**src/rtl/message_scroller_pkg.sv**
```systemverilog
// Shared definitions for the message scroller: ASCII codes, message IDs, FSM states,
// and the fixed message table (text + length) used by the ROM and the top-level FSM.
// Purely declarative; no timing of its own.
package message_scroller_pkg;

  localparam logic [7:0] ASCII_BLANK = 8'h20;
  localparam logic [7:0] ASCII_ZERO  = 8'h30;

  localparam logic [2:0] MSG_SELECT = 3'd0;
  localparam logic [2:0] MSG_INSERT = 3'd1;
  localparam logic [2:0] MSG_PAID   = 3'd2;
  localparam logic [2:0] MSG_THANKS = 3'd3;
  localparam logic [2:0] MSG_SOLD   = 3'd4;
  localparam logic [2:0] MSG_CANCEL = 3'd5;
  localparam logic [2:0] MSG_ERROR  = 3'd6;
  localparam logic [2:0] MSG_CASH   = 3'd7;

  // Text storage is right-aligned: the last character sits in bits [7:0].
  localparam int TEXT_CHARS = 16;
  localparam int TEXT_W     = 8 * TEXT_CHARS;

  typedef enum logic [1:0] {
    ST_IDLE   = 2'd0,
    ST_STATIC = 2'd1,
    ST_SCROLL = 2'd2
  } state_t;

  // One BCD digit as ASCII; non-decimal nibbles render as a blank.
  function automatic logic [7:0] bcd_ascii(input logic [3:0] d);
    return (d > 4'd9) ? ASCII_BLANK : (ASCII_ZERO + {4'h0, d});
  endfunction

  function automatic logic [4:0] msg_len(input logic [2:0] id);
    case (id)
      MSG_SELECT: return 5'd6;
      MSG_INSERT: return 5'd11;
      MSG_PAID:   return 5'd4;
      MSG_THANKS: return 5'd9;
      MSG_SOLD:   return 5'd8;
      MSG_CANCEL: return 5'd6;
      MSG_ERROR:  return 5'd5;
      default:    return 5'd8;
    endcase
  endfunction

  function automatic logic [TEXT_W-1:0] msg_text(input logic [2:0] id, input logic [11:0] price);
    logic [TEXT_W-1:0] t;
    t = '0;
    case (id)
      MSG_SELECT: t[47:0] = "SELECT";
      MSG_INSERT: t[87:0] = "INSERT COIN";
      MSG_PAID:   t[31:0] = "PAID";
      MSG_THANKS: t[71:0] = "THANK YOU";
      MSG_SOLD:   t[63:0] = "SOLD OUT";
      MSG_CANCEL: t[47:0] = "CANCEL";
      MSG_ERROR:  t[39:0] = "ERROR";
      default:    t[63:0] = {"CASH ", bcd_ascii(price[11:8]), bcd_ascii(price[7:4]),
                             bcd_ascii(price[3:0])};
    endcase
    return t;
  endfunction

endpackage

```
**src/rtl/message_rom.sv**
```systemverilog
// Purpose: one display character of the message table at a given character index.
// Latency: purely combinational.
// Backpressure: none; output follows inputs, blank beyond the end of the message.
module message_rom
  import message_scroller_pkg::*;
#(
  parameter int IDX_W = 5,
  parameter int LEN_W = 5
) (
  input  logic [2:0]       msg_id,
  input  logic [IDX_W-1:0] idx,
  input  logic [11:0]      price_bcd,
  output logic [7:0]       ascii,
  output logic [LEN_W-1:0] len
);

  localparam int BASE_W = $clog2(TEXT_W);

  logic [TEXT_W-1:0] text;
  logic [4:0]        raw_len;
  logic [BASE_W-1:0] base;

  // Table lookup: message text and length depend only on the message ID (and price).
  always_comb begin
    raw_len = msg_len(msg_id);
    text    = msg_text(msg_id, price_bcd);
  end

  assign len = LEN_W'(raw_len);

  // Pick character idx counted from the left; anything past the end shows blank.
  always_comb begin
    ascii = ASCII_BLANK;
    base  = '0;
    if (int'(idx) < int'(raw_len)) begin
      base  = BASE_W'((int'(raw_len) - 1 - int'(idx)) * 8);
      ascii = text[base +: 8];
    end
  end

endmodule

```
**src/rtl/message_scroller.sv**
```systemverilog
// Purpose: drives six ASCII digits from the message table, static or scrolling left.
// Latency: msg_load sampled on an edge updates chars/busy on that same edge; steps every SCROLL_DIV cycles.
// Backpressure: none; msg_load is always accepted and restarts the display. Build option: SCROLL_LOOP_EN.
module message_scroller
  import message_scroller_pkg::*;
#(
  parameter int CLK_HZ    = 50_000_000,
  parameter int SCROLL_HZ = 4,
  parameter int MAX_LEN   = 16
) (
  input  logic        clock,
  input  logic        reset_n,
  input  logic [2:0]  msg_sel,
  input  logic        msg_load,
  input  logic [11:0] price_bcd,
  output logic [7:0]  char0,
  output logic [7:0]  char1,
  output logic [7:0]  char2,
  output logic [7:0]  char3,
  output logic [7:0]  char4,
  output logic [7:0]  char5,
  output logic        busy,
  output logic        done
);

  localparam int SCROLL_DIV = CLK_HZ / SCROLL_HZ;
  localparam int CNT_W      = $clog2(SCROLL_DIV);
  localparam int POS_W      = $clog2(MAX_LEN + 1);
  localparam int IDX_W      = $clog2(MAX_LEN + 6);
  localparam logic [CNT_W-1:0] CNT_LAST = CNT_W'(SCROLL_DIV - 1);

  state_t           state_q, state_n;
  logic [2:0]       msg_q, msg_n;
  logic [11:0]      price_q, price_n;
  logic [POS_W-1:0] pos_q, pos_n, pos_inc, len_q;
  logic [CNT_W-1:0] cnt_q, cnt_n;
  logic             pending_q, pending_n;
  logic             done_n, tick;
  logic [7:0]       chars_q   [6];
  logic [7:0]       rom_ascii [6];
  logic [POS_W-1:0] rom_len   [6];

  assign tick    = (state_q != ST_IDLE) && (cnt_q == CNT_LAST);
  assign pos_inc = pos_q + POS_W'(1);

  // Next-state logic: a load always wins over a coincident tick and suppresses done.
  always_comb begin
    state_n   = state_q;
    msg_n     = msg_q;
    price_n   = price_q;
    pos_n     = pos_q;
    pending_n = pending_q;
    done_n    = 1'b0;
    cnt_n     = (state_q == ST_IDLE || tick) ? '0 : cnt_q + CNT_W'(1);
    if (msg_load) begin
      msg_n     = msg_sel;
      price_n   = price_bcd;
      pos_n     = '0;
      cnt_n     = '0;
      pending_n = 1'b1;
      state_n   = (msg_len(msg_sel) <= 5'd6) ? ST_STATIC : ST_SCROLL;
    end else begin
      case (state_q)
        ST_STATIC: begin
          // Only the first tick after a load reports completion.
          if (tick && pending_q) begin
            done_n    = 1'b1;
            pending_n = 1'b0;
          end
        end
        ST_SCROLL: begin
          if (tick) begin
            if (pos_q == len_q) begin
              // Blank frame has been shown for one step; restart from the left.
              pos_n = '0;
`ifdef SCROLL_LOOP_EN
              state_n = ST_SCROLL;
`else
              state_n   = ST_STATIC;
              pending_n = 1'b0;
`endif
            end else begin
              pos_n  = pos_inc;
              done_n = (pos_inc == len_q);
            end
          end
        end
        default: ;
      endcase
    end
  end

  // One ROM lookup per digit so all six characters come from the same next-state view.
  for (genvar k = 0; k < 6; k++) begin : g_digit
    message_rom #(
      .IDX_W(IDX_W),
      .LEN_W(POS_W)
    ) u_rom (
      .msg_id   (msg_n),
      .idx      (IDX_W'(pos_n) + IDX_W'(5 - k)),
      .price_bcd(price_n),
      .ascii    (rom_ascii[k]),
      .len      (rom_len[k])
    );
  end

  // State, counters and registered outputs; chars stay blank until the first load.
  always_ff @(posedge clock or negedge reset_n) begin
    if (!reset_n) begin
      state_q   <= ST_IDLE;
      msg_q     <= MSG_SELECT;
      price_q   <= '0;
      pos_q     <= '0;
      len_q     <= '0;
      cnt_q     <= '0;
      pending_q <= 1'b0;
      done      <= 1'b0;
      for (int k = 0; k < 6; k++) chars_q[k] <= ASCII_BLANK;
    end else begin
      state_q   <= state_n;
      msg_q     <= msg_n;
      price_q   <= price_n;
      pos_q     <= pos_n;
      cnt_q     <= cnt_n;
      pending_q <= pending_n;
      done      <= done_n;
      if (msg_load) len_q <= rom_len[0];
      for (int k = 0; k < 6; k++)
        chars_q[k] <= (state_n == ST_IDLE) ? ASCII_BLANK : rom_ascii[k];
    end
  end

  assign busy  = (state_q != ST_IDLE);
  assign char0 = chars_q[0];
  assign char1 = chars_q[1];
  assign char2 = chars_q[2];
  assign char3 = chars_q[3];
  assign char4 = chars_q[4];
  assign char5 = chars_q[5];

endmodule

```
**config.mk**
```make
export PLATFORM = ihp-sg13g2
export DESIGN_NAME = message_scroller
export DESIGN_NICKNAME = d
export VERILOG_FILES = /design/src/rtl/message_scroller_pkg.sv /design/src/rtl/message_rom.sv /design/src/rtl/message_scroller.sv
export SDC_FILE = /design/constraint.sdc
export NUM_CORES = 1
export LEC_CHECK = 0
export BUFFER_PORTS_ARGS = -buffer_cell sg13g2_buf_2
export CAP_MARGIN = 20
export CORE_ASPECT_RATIO = 0.75
export CORE_MARGIN = 22
export CORE_UTILIZATION = 45
export DETAILED_ROUTE_END_ITERATION = 10
export PLACE_DENSITY_LB_ADDON = 0.15
export SLEW_MARGIN = 30
export SYNTH_ARGS = -nofsm -noshare
export SYNTH_HDL_FRONTEND = slang
export SYNTH_SLANG_ARGS = --single-unit
```
**constraint.sdc**
```tcl
create_clock -name clock -period 2.9 [get_ports clock]
set_input_delay 0.145 -clock clock [delete_from_list [all_inputs] [get_ports clock]]
set_output_delay 0.145 -clock clock [all_outputs]
set_load 0.02 [all_outputs]
```
==> flow_metrics.env, run 1 <==
export IMPL_ys_seq_area_frac=0.3277
export IMPL_vias=8059
export IMPL_pre_cts_slack_ns=0.07749
export IMPL_antenna_cells=0
export IMPL_p_leak_nw=1018
export IMPL_synth_common_cells="nor2_1, a21oi_1, dfrbpq_1, o21ai_1, nand2_1"
export IMPL_fin_area_um2=15680
export IMPL_dp_hpwl_um=30420
export IMPL_dpl_cell_area_um2=14790
export IMPL_syn_inst=1032
export IMPL_ys_dominant_reg_cell="dfrbpq_1"
export IMPL_n_tap_cell=0
export IMPL_syn_area_um2=14050
export IMPL_clk_pin_slew_ns=0.03
export IMPL_setup_tns_final_ns=0
export IMPL_synthToLayoutAreaGrowth_pct=11.61
export IMPL_yosysTopAreaCellShare=0.3277
export IMPL_tritoncts="built"
export IMPL_fp_dieH_um=197.0
export IMPL_post_synth_top_count_cell="nor2_1"
export IMPL_io_buffers=61
export IMPL_drive_gt1_frac=0.1032
export IMPL_maxSlewViolCount=0
export IMPL_setup_viol=0
export IMPL_clock_path_buffers=2
export IMPL_rsz0062_at_grt="false"
export IMPL_grt_total_usage=0.1019
export IMPL_rows=40
export IMPL_critPathArrivalTime_ns=2.90
export IMPL_power_density_nw_per_um2=267.7
export IMPL_drcViolationCount=0
export IMPL_routed_wl_um=37650
export IMPL_clock_latency_ns=0.30
export IMPL_max_freq_mhz=367.4
export IMPL_grt_antenna_before_repair=0
export IMPL_post_synth_num_cell_types=42
export IMPL_firstDrtPassIters=5
export IMPL_drtIter0Drc=546
export IMPL_worstSetupPathType="flop to flop"
export IMPL_yosys_area_top_type="dfrbpq_1"
export IMPL_die_width_um=248.1
export IMPL_power_frac_comb=0.234
export IMPL_hold_path_class="input pin to flop"
export IMPL_switching_share=0.2519
export IMPL_period_minus_slack_ns=2.722
export IMPL_start_kind="flop"
export IMPL_switching_power_mw=1.058
export IMPL_status="finished, violations left"
export IMPL_ys_warn_count=1
export IMPL_start_util=0.4567
export IMPL_setup_slack_ns=0.1780
export IMPL_cp_required_ns=3.08
export IMPL_final_hold_violation_count=0
export IMPL_slew_headroom=0.7981
export IMPL_grt_max_degree=17
export IMPL_seqPwrFrac=0.469
export IMPL_clockPowerShare=0.297
export IMPL_drv_fanout=1
export IMPL_drtAntennaViolNets=0
export IMPL_synthTopCellsByArea="dfrbpq_1, mux2_1, a21oi_1"
export IMPL_fin_cells=1172
export IMPL_wl_per_cell_um=32.12
export IMPL_nets=1190
export IMPL_cts_htree_levels=4
export IMPL_grt_pass1_wl_um=56580
export IMPL_ys_ff_latch=94
export IMPL_die_area_um2=48880
export IMPL_routabilityCongestion=0.5982
export IMPL_fin_crit_sh=0.9386
export IMPL_gr_total_overflow=0
export IMPL_pin_count=68
export IMPL_clock_sinks=94
export IMPL_vdd_ir_drop_max_mv=9.025
export IMPL_numCtsBuffers=17
export IMPL_violations="max-fanout violations"
export IMPL_final_setup_skew_ns=0.008099
export IMPL_fillers=1819
export IMPL_endpoint_kind="flop"
export IMPL_tightest_slew_ns=0.5063
export IMPL_final_core_utilization=0.5097
export IMPL_cts_root_buf="buf_8"
export IMPL_intPower_mw=3.140
export IMPL_syn_area_per_cell_um2=13.62
export IMPL_crit_fanout=7
export IMPL_viasPerCell=6.876
export IMPL_coreArea_um2=30770
export IMPL_cap_violations=0
export IMPL_ctsHoldBuffers=0
export IMPL_grt_pass1_vias=8127
export IMPL_dp_cells=1140
-- final timing paths --
kind	depth (start not counted)	slack, ns	startpoint	end
max in group asynchronous	4	2.07	reset_n	char3[5]
setup reg to reg	12	0.18	cnt_q[10]	char0[0]
min in group asynchronous	1	0.08	reset_n	msg_q[1]
hold / removal	2	0.06	price_bcd[0]	price_q[0]
hold reg to reg	2	0.30	pending_q	pending_q
setup / recovery	12	0.18	cnt_q[10]	char0[0]
-- per-layer routing --
layer,GRT usage,up-vias,routed length [um]
Metal2,0.2087,3760,15680
Metal5,0.002199,-,552
Metal3,0.1952,333,19780
Metal4,0.001353,41,1634
Metal1,-,3925,-
-- critical path: stages, from the launching register on --
cell and delay, ns:
dfrbpq_1 0.21, nor2b_1 0.14, nand4_1 0.27, nor4_2 0.33
nand3_1 0.20, a21o_1 0.22, buf_1 0.22, nor4_1 0.35
a21oi_1 0.16, xnor2_1 0.18, buf_1 0.14, nand3_1 0.09
a21oi_1 0.09
-- cell type report --
cell class / count / area (um^2) / share of cell area
clock buffer: 17 / 749.3 / 0.04778
sequential: 94 / 4605 / 0.2936
tie: 6 / 43.55 / 0.002776
inverter: 36 / 217.7 / 0.01388
multi-input combinational: 796 / 8279 / 0.5279
timing repair buffer: 221 / 1778 / 0.1134
clock inverter: 2 / 10.89 / 0.0006941
-- sequential cells by signal (all words and copies together) (netlist names) --
signal / flops
char1: 7
char3: 7
pending_q: 1
state_q: 2
len_q: 4
done: 1
char5: 7
char2: 7
cnt_q: 24
price_q: 12
char4: 7
char0: 7
pos_q: 5
msg_q: 3
-- layout by cell type, fill, tap and decap left out, drive strengths merged --
cell type / netlist / final
or4: 2 / 2
nor4: 15 / 15
nor2: 102 / 102
xor2: 17 / 17
and3: 7 / 7
nand2b: 25 / 25
a221oi: 21 / 21
nand4: 23 / 23
nand3: 58 / 58
nor2b: 25 / 25
a22oi: 18 / 18
inv: 36 / 38
nand3b: 9 / 9
buf: 105 / 238
nand2: 80 / 80
tielo: 1 / 6
and4: 11 / 11
dfrbpq: 94 / 94
a21o: 23 / 23
xnor2: 39 / 39
o21ai: 91 / 91
nor3: 27 / 27
or3: 6 / 6
or2: 8 / 8
mux2: 60 / 60
and2: 29 / 29
a21oi: 100 / 100
-- what timing repair did --
| action | 4_1_cts | 5_1_grt |
|---|---|---|
| resized for setup | 0 | 4 |
| endpoints found under the setup margin | 0 | 35 |
| setup buffers | 0 | 13 |
-- kinds of logic after synthesis --
| logic type | synth area share |
|---|---|
| AOI/OAI and AO/OA | 0.1802 |
| xor gates and xnor gates | 0.05785 |
| buffers and inverters | 0.08432 |
| DFF | 0.3277 |
| muxes | 0.07786 |
| other | 0.0005165 |
| and+or+nand+nor | 0.2715 |
-- metrics by stage --
stage / hold slack (ns) / power [mW]
finish: 0.05574 / 4.199
global placement: 0.2893 / 2.933
detailed placement: 0.2922 / 2.936
CTS: 0.03823 / 4.194
floorplan: 0.2420 / 2.611
global route: 0.01701 / 4.353
-- power groups by stage --
| stage | combinational (mW) | sequential (mW) | clock [mW] |
|---|---|---|---|
| after global placement | 0.951 | 1.98 | 0 |
| after floorplan | 0.571 | 2.04 | 0 |
| final | 0.982 | 1.97 | 1.25 |
| after detailed placement | 0.952 | 1.98 | 0 |
| after global routing | 1.06 | 1.98 | 1.31 |
| after CTS | 0.957 | 1.97 | 1.27 |
Note: power is estimated with default switching activity, not from simulation.
==> run 2, diff against run 1 <==
ABC_AREA = 1   (was not set)
==> flow_metrics.env, run 2 <==
export IMPL_status="finished, violations left"
export IMPL_violations="max-fanout violations"
export IMPL_drtAntennaViolNets=0
export IMPL_start_kind="flop"
export IMPL_tritoncts="built"
export IMPL_total_power_mw=4.302
export IMPL_syn_area_um2=12420
export IMPL_drcViolationCount=0
export IMPL_maxSlewViolCount=0
export IMPL_ys_seq_area_frac=0.3708
export IMPL_clock_path_buffers=2
export IMPL_layout_commonest_cell="nand2_1"
export IMPL_drv_fanout=1
export IMPL_clock_sinks=94
export IMPL_nets=1143
export IMPL_start_util=0.4637
export IMPL_tightest_slew_ns=0.4113
export IMPL_grt_max_degree=17
export IMPL_ys_warn_count=1
export IMPL_routabilityCongestion=0.5295
export IMPL_die_area_um2=44310
export IMPL_antenna_cells=0
export IMPL_critPathArrivalTime_ns=2.83
export IMPL_largest_register_ffs=24
export IMPL_final_hold_violation_count=0
export IMPL_regMostFlops="cnt_q"
export IMPL_yosys_area_top_type="dfrbpq_1"
export IMPL_numCtsBuffers=17
export IMPL_synthToLayoutAreaGrowth_pct=11.54
export IMPL_drtIter0Drc=302
export IMPL_hold_path_class="input pin to flop"
export IMPL_cp_required_ns=3.07
export IMPL_die_width_um=235.8
export IMPL_top_regs="cnt_q (24), price_q (12)"
export IMPL_dpl_cell_area_um2=13060
export IMPL_grt_antenna_before_repair=0
export IMPL_n_tap_cell=0
export IMPL_final_core_utilization=0.5172
export IMPL_endpoint_kind="flop"
export IMPL_vias=6817
export IMPL_ys_ff_latch=94
export IMPL_max_freq_mhz=376.7
export IMPL_whs_ns=0.06929
export IMPL_rows=37
export IMPL_fin_area_um2=13850
export IMPL_grt_pass1_wl_um=44040
export IMPL_rsz0062_at_grt="false"
export IMPL_post_synth_num_cell_types=35
export IMPL_fp_dieH_um=187.9
export IMPL_routed_wl_um=28550
export IMPL_grt_total_usage=0.08606
export IMPL_cts_htree_levels=4
export IMPL_clock_latency_ns=0.30
export IMPL_final_cell_mix="nand2_1, nor2_1, inv_1"
export IMPL_coreArea_um2=26790
export IMPL_viasPerCell=6.060
export IMPL_grt_pass1_vias=6928
export IMPL_synthTopCellsByArea="dfrbpq_1, nand2_1, a21oi_1"
export IMPL_cap_violations=0
export IMPL_setup_tns_final_ns=0
export IMPL_pin_count=68
export IMPL_worstSetupPathType="flop to flop"
export IMPL_p_leak_nw=873.3
export IMPL_syn_area_per_cell_um2=12.20
export IMPL_post_synth_top_count_cell="nand2_1"
export IMPL_crit_fanout=8
export IMPL_drive_gt1_frac=0.1396
export IMPL_power_density_nw_per_um2=310.6
export IMPL_ctsHoldBuffers=0
export IMPL_clk_pin_slew_ns=0.03
export IMPL_wl_per_cell_um=25.38
export IMPL_syn_inst=1018
export IMPL_yosysTopAreaCellShare=0.3708
export IMPL_synth_common_cells="nand2_1, nor2_1, inv_1, a21oi_1, dfrbpq_1"
export IMPL_period_minus_slack_ns=2.655
export IMPL_ys_dominant_reg_cell="dfrbpq_1"
export IMPL_setup_viol=0
export IMPL_fillers=1597
export IMPL_final_setup_skew_ns=0.004418
export IMPL_slew_headroom=0.8360
export IMPL_dp_hpwl_um=23510
export IMPL_firstDrtPassIters=5
export IMPL_io_buffers=61
export IMPL_gr_total_overflow=0
export IMPL_vdd_ir_drop_max_mv=6.793
export IMPL_cts_root_buf="buf_8"
export IMPL_fin_crit_sh=0.9155
[run 2: cell types whose count changed in the layout (fill, tap and decap cells not counted), moves of 16 or more]
cell / previous run / this run
a21o_1: 22 / 3
a221oi_1: 21 / 3
and2_1: 29 / 5
buf_1: 139 / 60
inv_1: 34 / 100
mux2_1: 56 / 10
nand2_1: 78 / 230
nand2_2: 2 / 31
nor2_1: 102 / 118
nor2_2: 0 / 16
nor2b_1: 23 / 7
xnor2_1: 39 / 15
[run 2: worst max-delay path, cell delays in order (launching register included)]
cell      delay [ns]
dfrbpq_1        0.20
nand2_2         0.07
nor2_2          0.12
inv_2           0.05
nor2_2          0.05
nand2_1         0.06
nor2_2          0.14
nand3_1         0.19
nand2_2         0.06
nand2_2         0.08
nor2_2          0.20
xnor2_1         0.32
xor2_1          0.20
nand3_1         0.21
nand2_1         0.14
buf_1           0.21
nand3_1         0.13
a21oi_1         0.10
[run 2: timing repair]
item / CTS / global route
gates resized for setup: 0 / 1
setup endpoints to repair: 0 / 4
setup buffers: 0 / 2
[run 2: cell type report]
cell class	instances	area [um^2]	area share
Multi-Input combinational cell	766	6733	0.4861
Sequential cell	94	4605	0.3324
Timing Repair Buffer	127	1058	0.07636
Clock buffer	17	749.3	0.05409
Inverter	113	653.2	0.04715
Tie cell	6	43.55	0.003143
Clock inverter	2	10.89	0.0007859
[run 2: per-layer routing]
metal / up-vias / GRT usage / part of all wire / wire (um)
Metal3: 142 / 0.1718 / 0.55 / 15600
Metal5: - / 0 / 0.0023 / 66
Metal2: 3114 / 0.1698 / 0.43 / 12180
Metal1: 3554 / - / - / -
Metal4: 7 / 0.001463 / 0.024 / 697
[run 2: logic make-up (layout without fill, tap and decap cells)]
| kind of cell | Yosys count | after routing | share of synthesized area |
|---|---|---|---|
| and+or+nand+nor | 536 | 536 | 0.3537 |
| AOI/OAI and AO/OA | 200 | 200 | 0.1502 |
| buffers and inverters | 157 | 259 | 0.08678 |
| DFF | 94 | 94 | 0.3708 |
| xor gates and xnor gates | 20 | 20 | 0.02338 |
| muxes | 10 | 10 | 0.01461 |
| other | 1 | 6 | 0.0005844 |
[run 2: worst paths after layout]
check	cells after the start	from	slack [ns]	end
worst max register to register	17	cnt_q[11]	0.25	char0[4]
min in group asynchronous	1	reset_n	0.10	price_q[6]
worst min register to register	1	cnt_q[0]	0.30	cnt_q[0]
worst max-delay path	17	cnt_q[11]	0.25	char0[4]
worst min-delay path	2	price_bcd[7]	0.07	price_q[7]
max in group asynchronous	4	reset_n	2.05	char3[4]
[run 2: power breakdown]
group,internal (mW),switching [mW],total [mW]
combinational,0.344,0.716,1.06
sequential,1.98,0.0325,2.01
clock,0.828,0.398,1.23
[run 2: metrics by stage]
| step | instances | setup WS, ns |
|---|---|---|
| finish | 1125 | 0.2452 |
| global route | 1125 | 0.01012 |
| CTS | 1123 | 0.2896 |
| detailed placement | 1104 | 0.2361 |
| global placement | 1104 | 0.2469 |
| floorplan | 1023 | 0.9412 |
==> run 3, diff against run 2 <==
CAP_MARGIN = not set   (was 20)
CELL_PAD_IN_SITES_DETAIL_PLACEMENT = 1   (was not set)
CELL_PAD_IN_SITES_GLOBAL_PLACEMENT = 1   (was not set)
==> flow_metrics.env, run 3 (synthesized netlist as in run 2, its figures left out) <==
export IMPL_slowest_delay_ns=0.20
export IMPL_max_freq_mhz=376.3
export IMPL_start_util=0.4637
export IMPL_fin_area_um2=13990
export IMPL_dpl_cell_area_um2=13090
export IMPL_dp_hpwl_um=25890
export IMPL_n_tap_cell=0
export IMPL_crit_family="simple AND/OR/NAND/NOR gates"
export IMPL_power_density_nw_per_um2=312.5
export IMPL_worstSetupPathType="flop to flop"
export IMPL_viasPerCell=6.044
export IMPL_path_cells="inv_1, nand2_1, nor2_1, nand2_1, nor2_1, nand2_1, nor2b_2, nand2b_1, nand2_1, nand2_2, buf_2, nor2_1, nand2_2, nand3_1, nand2_1, xnor2_1, buf_2, nand3_1, nand2_1, nand2_1, a21oi_1"
export IMPL_fin_cells=1139
export IMPL_grt_max_degree=17
export IMPL_crit_path_frequent_cell="nand2_1"
export IMPL_clk_pin_slew_ns=0.03
export IMPL_top_regs="cnt_q (24), price_q (12)"
export IMPL_synthToLayoutAreaGrowth_pct=12.64
export IMPL_violations="max-fanout violations"
export IMPL_clock_path_buffers=2
export IMPL_drcViolationCount=0
export IMPL_total_power_mw=4.371
export IMPL_grt_pass1_vias=7264
export IMPL_endpoint_kind="flop"
export IMPL_numCtsBuffers=17
export IMPL_tightest_slew_ns=0.5206
export IMPL_setup_slack_ns=0.2424
export IMPL_drtIter0Drc=274
export IMPL_grt_pass1_wl_um=48250
export IMPL_cts_root_buf="buf_8"
export IMPL_layout_commonest_cell="nand2_1"
export IMPL_nets=1157
export IMPL_routed_wl_um=31630
export IMPL_antenna_cells=0
export IMPL_io_buffers=61
export IMPL_regMostFlops="cnt_q"
export IMPL_final_core_utilization=0.5223
export IMPL_grt_antenna_before_repair=0
export IMPL_slew_headroom=0.7924
export IMPL_clock_sinks=94
export IMPL_largest_register_ffs=24
export IMPL_drtAntennaViolNets=0
export IMPL_tritoncts="built"
export IMPL_start_kind="flop"
export IMPL_final_cell_mix="nand2_1, nor2_1, inv_1"
export IMPL_drv_fanout=1
export IMPL_wl_metal3_um=16840
export IMPL_dr_wl_metal4_um=499
export IMPL_die_width_um=235.8
export IMPL_hold_path_class="input pin to flop"
export IMPL_crit_slowest_cell="dfrbpq_1"
export IMPL_die_area_um2=44310
export IMPL_rsz0062_at_grt="false"
export IMPL_p_leak_nw=743.4
export IMPL_fin_crit_sh=0.9164
export IMPL_grt_total_usage=0.09444
export IMPL_final_setup_skew_ns=0.009662
export IMPL_gr_total_overflow=0
export IMPL_wl_per_cell_um=27.77
export IMPL_fillers=2015
export IMPL_period_minus_slack_ns=2.658
export IMPL_cp_num_buf_inv=3
export IMPL_firstDrtPassIters=4
export IMPL_critPathArrivalTime_ns=2.81
export IMPL_setup_viol=0
export IMPL_dp_cells=1105
export IMPL_pin_count=68
export IMPL_cp_required_ns=3.05
export IMPL_cts_htree_levels=4
export IMPL_ctsHoldBuffers=0
export IMPL_cap_violations=0
export IMPL_coreArea_um2=26790
export IMPL_maxSlewViolCount=0
export IMPL_metal2_length_um=14280
export IMPL_setup_tns_final_ns=0
export IMPL_status="finished, violations left"
export IMPL_routabilityCongestion=0.5501
export IMPL_fp_dieH_um=187.9
export IMPL_whs_ns=0.08247
export IMPL_crit_fanout=8
export IMPL_pre_cts_slack_ns=0.1697
export IMPL_vias=6884
export IMPL_clock_latency_ns=0.30
export IMPL_final_hold_violation_count=0
export IMPL_drive_gt1_frac=0.1431
export IMPL_rows=37
export IMPL_vdd_ir_drop_max_mv=24.94
-- run 3: power by group --
group          switching [mW]  internal [mW]
combinational           0.747          0.362
sequential             0.0346           1.98
clock                   0.417          0.827
-- run 3: metal layers --
| metal | vias to the layer above | track usage | share of wire |
|---|---|---|---|
| Metal5 | - | 0 | 0.00054 |
| Metal4 | 2 | 0 | 0.016 |
| Metal3 | 87 | 0.1829 | 0.53 |
| Metal2 | 3217 | 0.1951 | 0.45 |
| Metal1 | 3578 | - | - |
-- run 3: worst reg2reg max path, stage delays in order, from the launching register on --
cell      delay [ns]
dfrbpq_1        0.20
inv_1           0.07
nand2_1         0.06
nor2_1          0.12
nand2_1         0.10
nor2_1          0.10
nand2_1         0.10
nor2b_2         0.11
nand2b_1        0.08
nand2_1         0.05
nand2_2         0.16
buf_2           0.17
nor2_1          0.14
nand2_2         0.09
nand3_1         0.10
nand2_1         0.13
xnor2_1         0.19
buf_2           0.18
nand3_1         0.12
nand2_1         0.08
nand2_1         0.07
a21oi_1         0.08
-- run 3: worst paths after layout --
check / start / endpoint / slack, ns / cells past startpoint
min in group asynchronous: reset_n / len_q[3] / 0.13 / 1
max in group asynchronous: reset_n / char1[6] / 2.06 / 4
hold reg to reg: len_q[2] / len_q[2] / 0.30 / 2
setup / recovery: cnt_q[7] / char4[4] / 0.24 / 21
hold / removal: price_bcd[8] / price_q[8] / 0.08 / 2
setup reg to reg: cnt_q[7] / char4[4] / 0.24 / 21
-- run 3: final cells by class --
| cell class | count | area, um^2 | area share |
|---|---|---|---|
| Multi-Input combinational cell | 766 | 6740 | 0.4818 |
| Sequential cell | 94 | 4605 | 0.3292 |
| Tie cell | 6 | 43.55 | 0.003113 |
| Clock inverter | 2 | 10.89 | 0.0007782 |
| Timing Repair Buffer | 141 | 1187 | 0.08483 |
| Inverter | 113 | 653.2 | 0.04669 |
| Clock buffer | 17 | 749.3 | 0.05357 |
-- run 3: what timing repair did --
| item | CTS | global route |
|---|---|---|
| setup buffers | 0 | 15 |
| endpoints found under the setup margin | 0 | 38 |
| resized for setup | 0 | 6 |
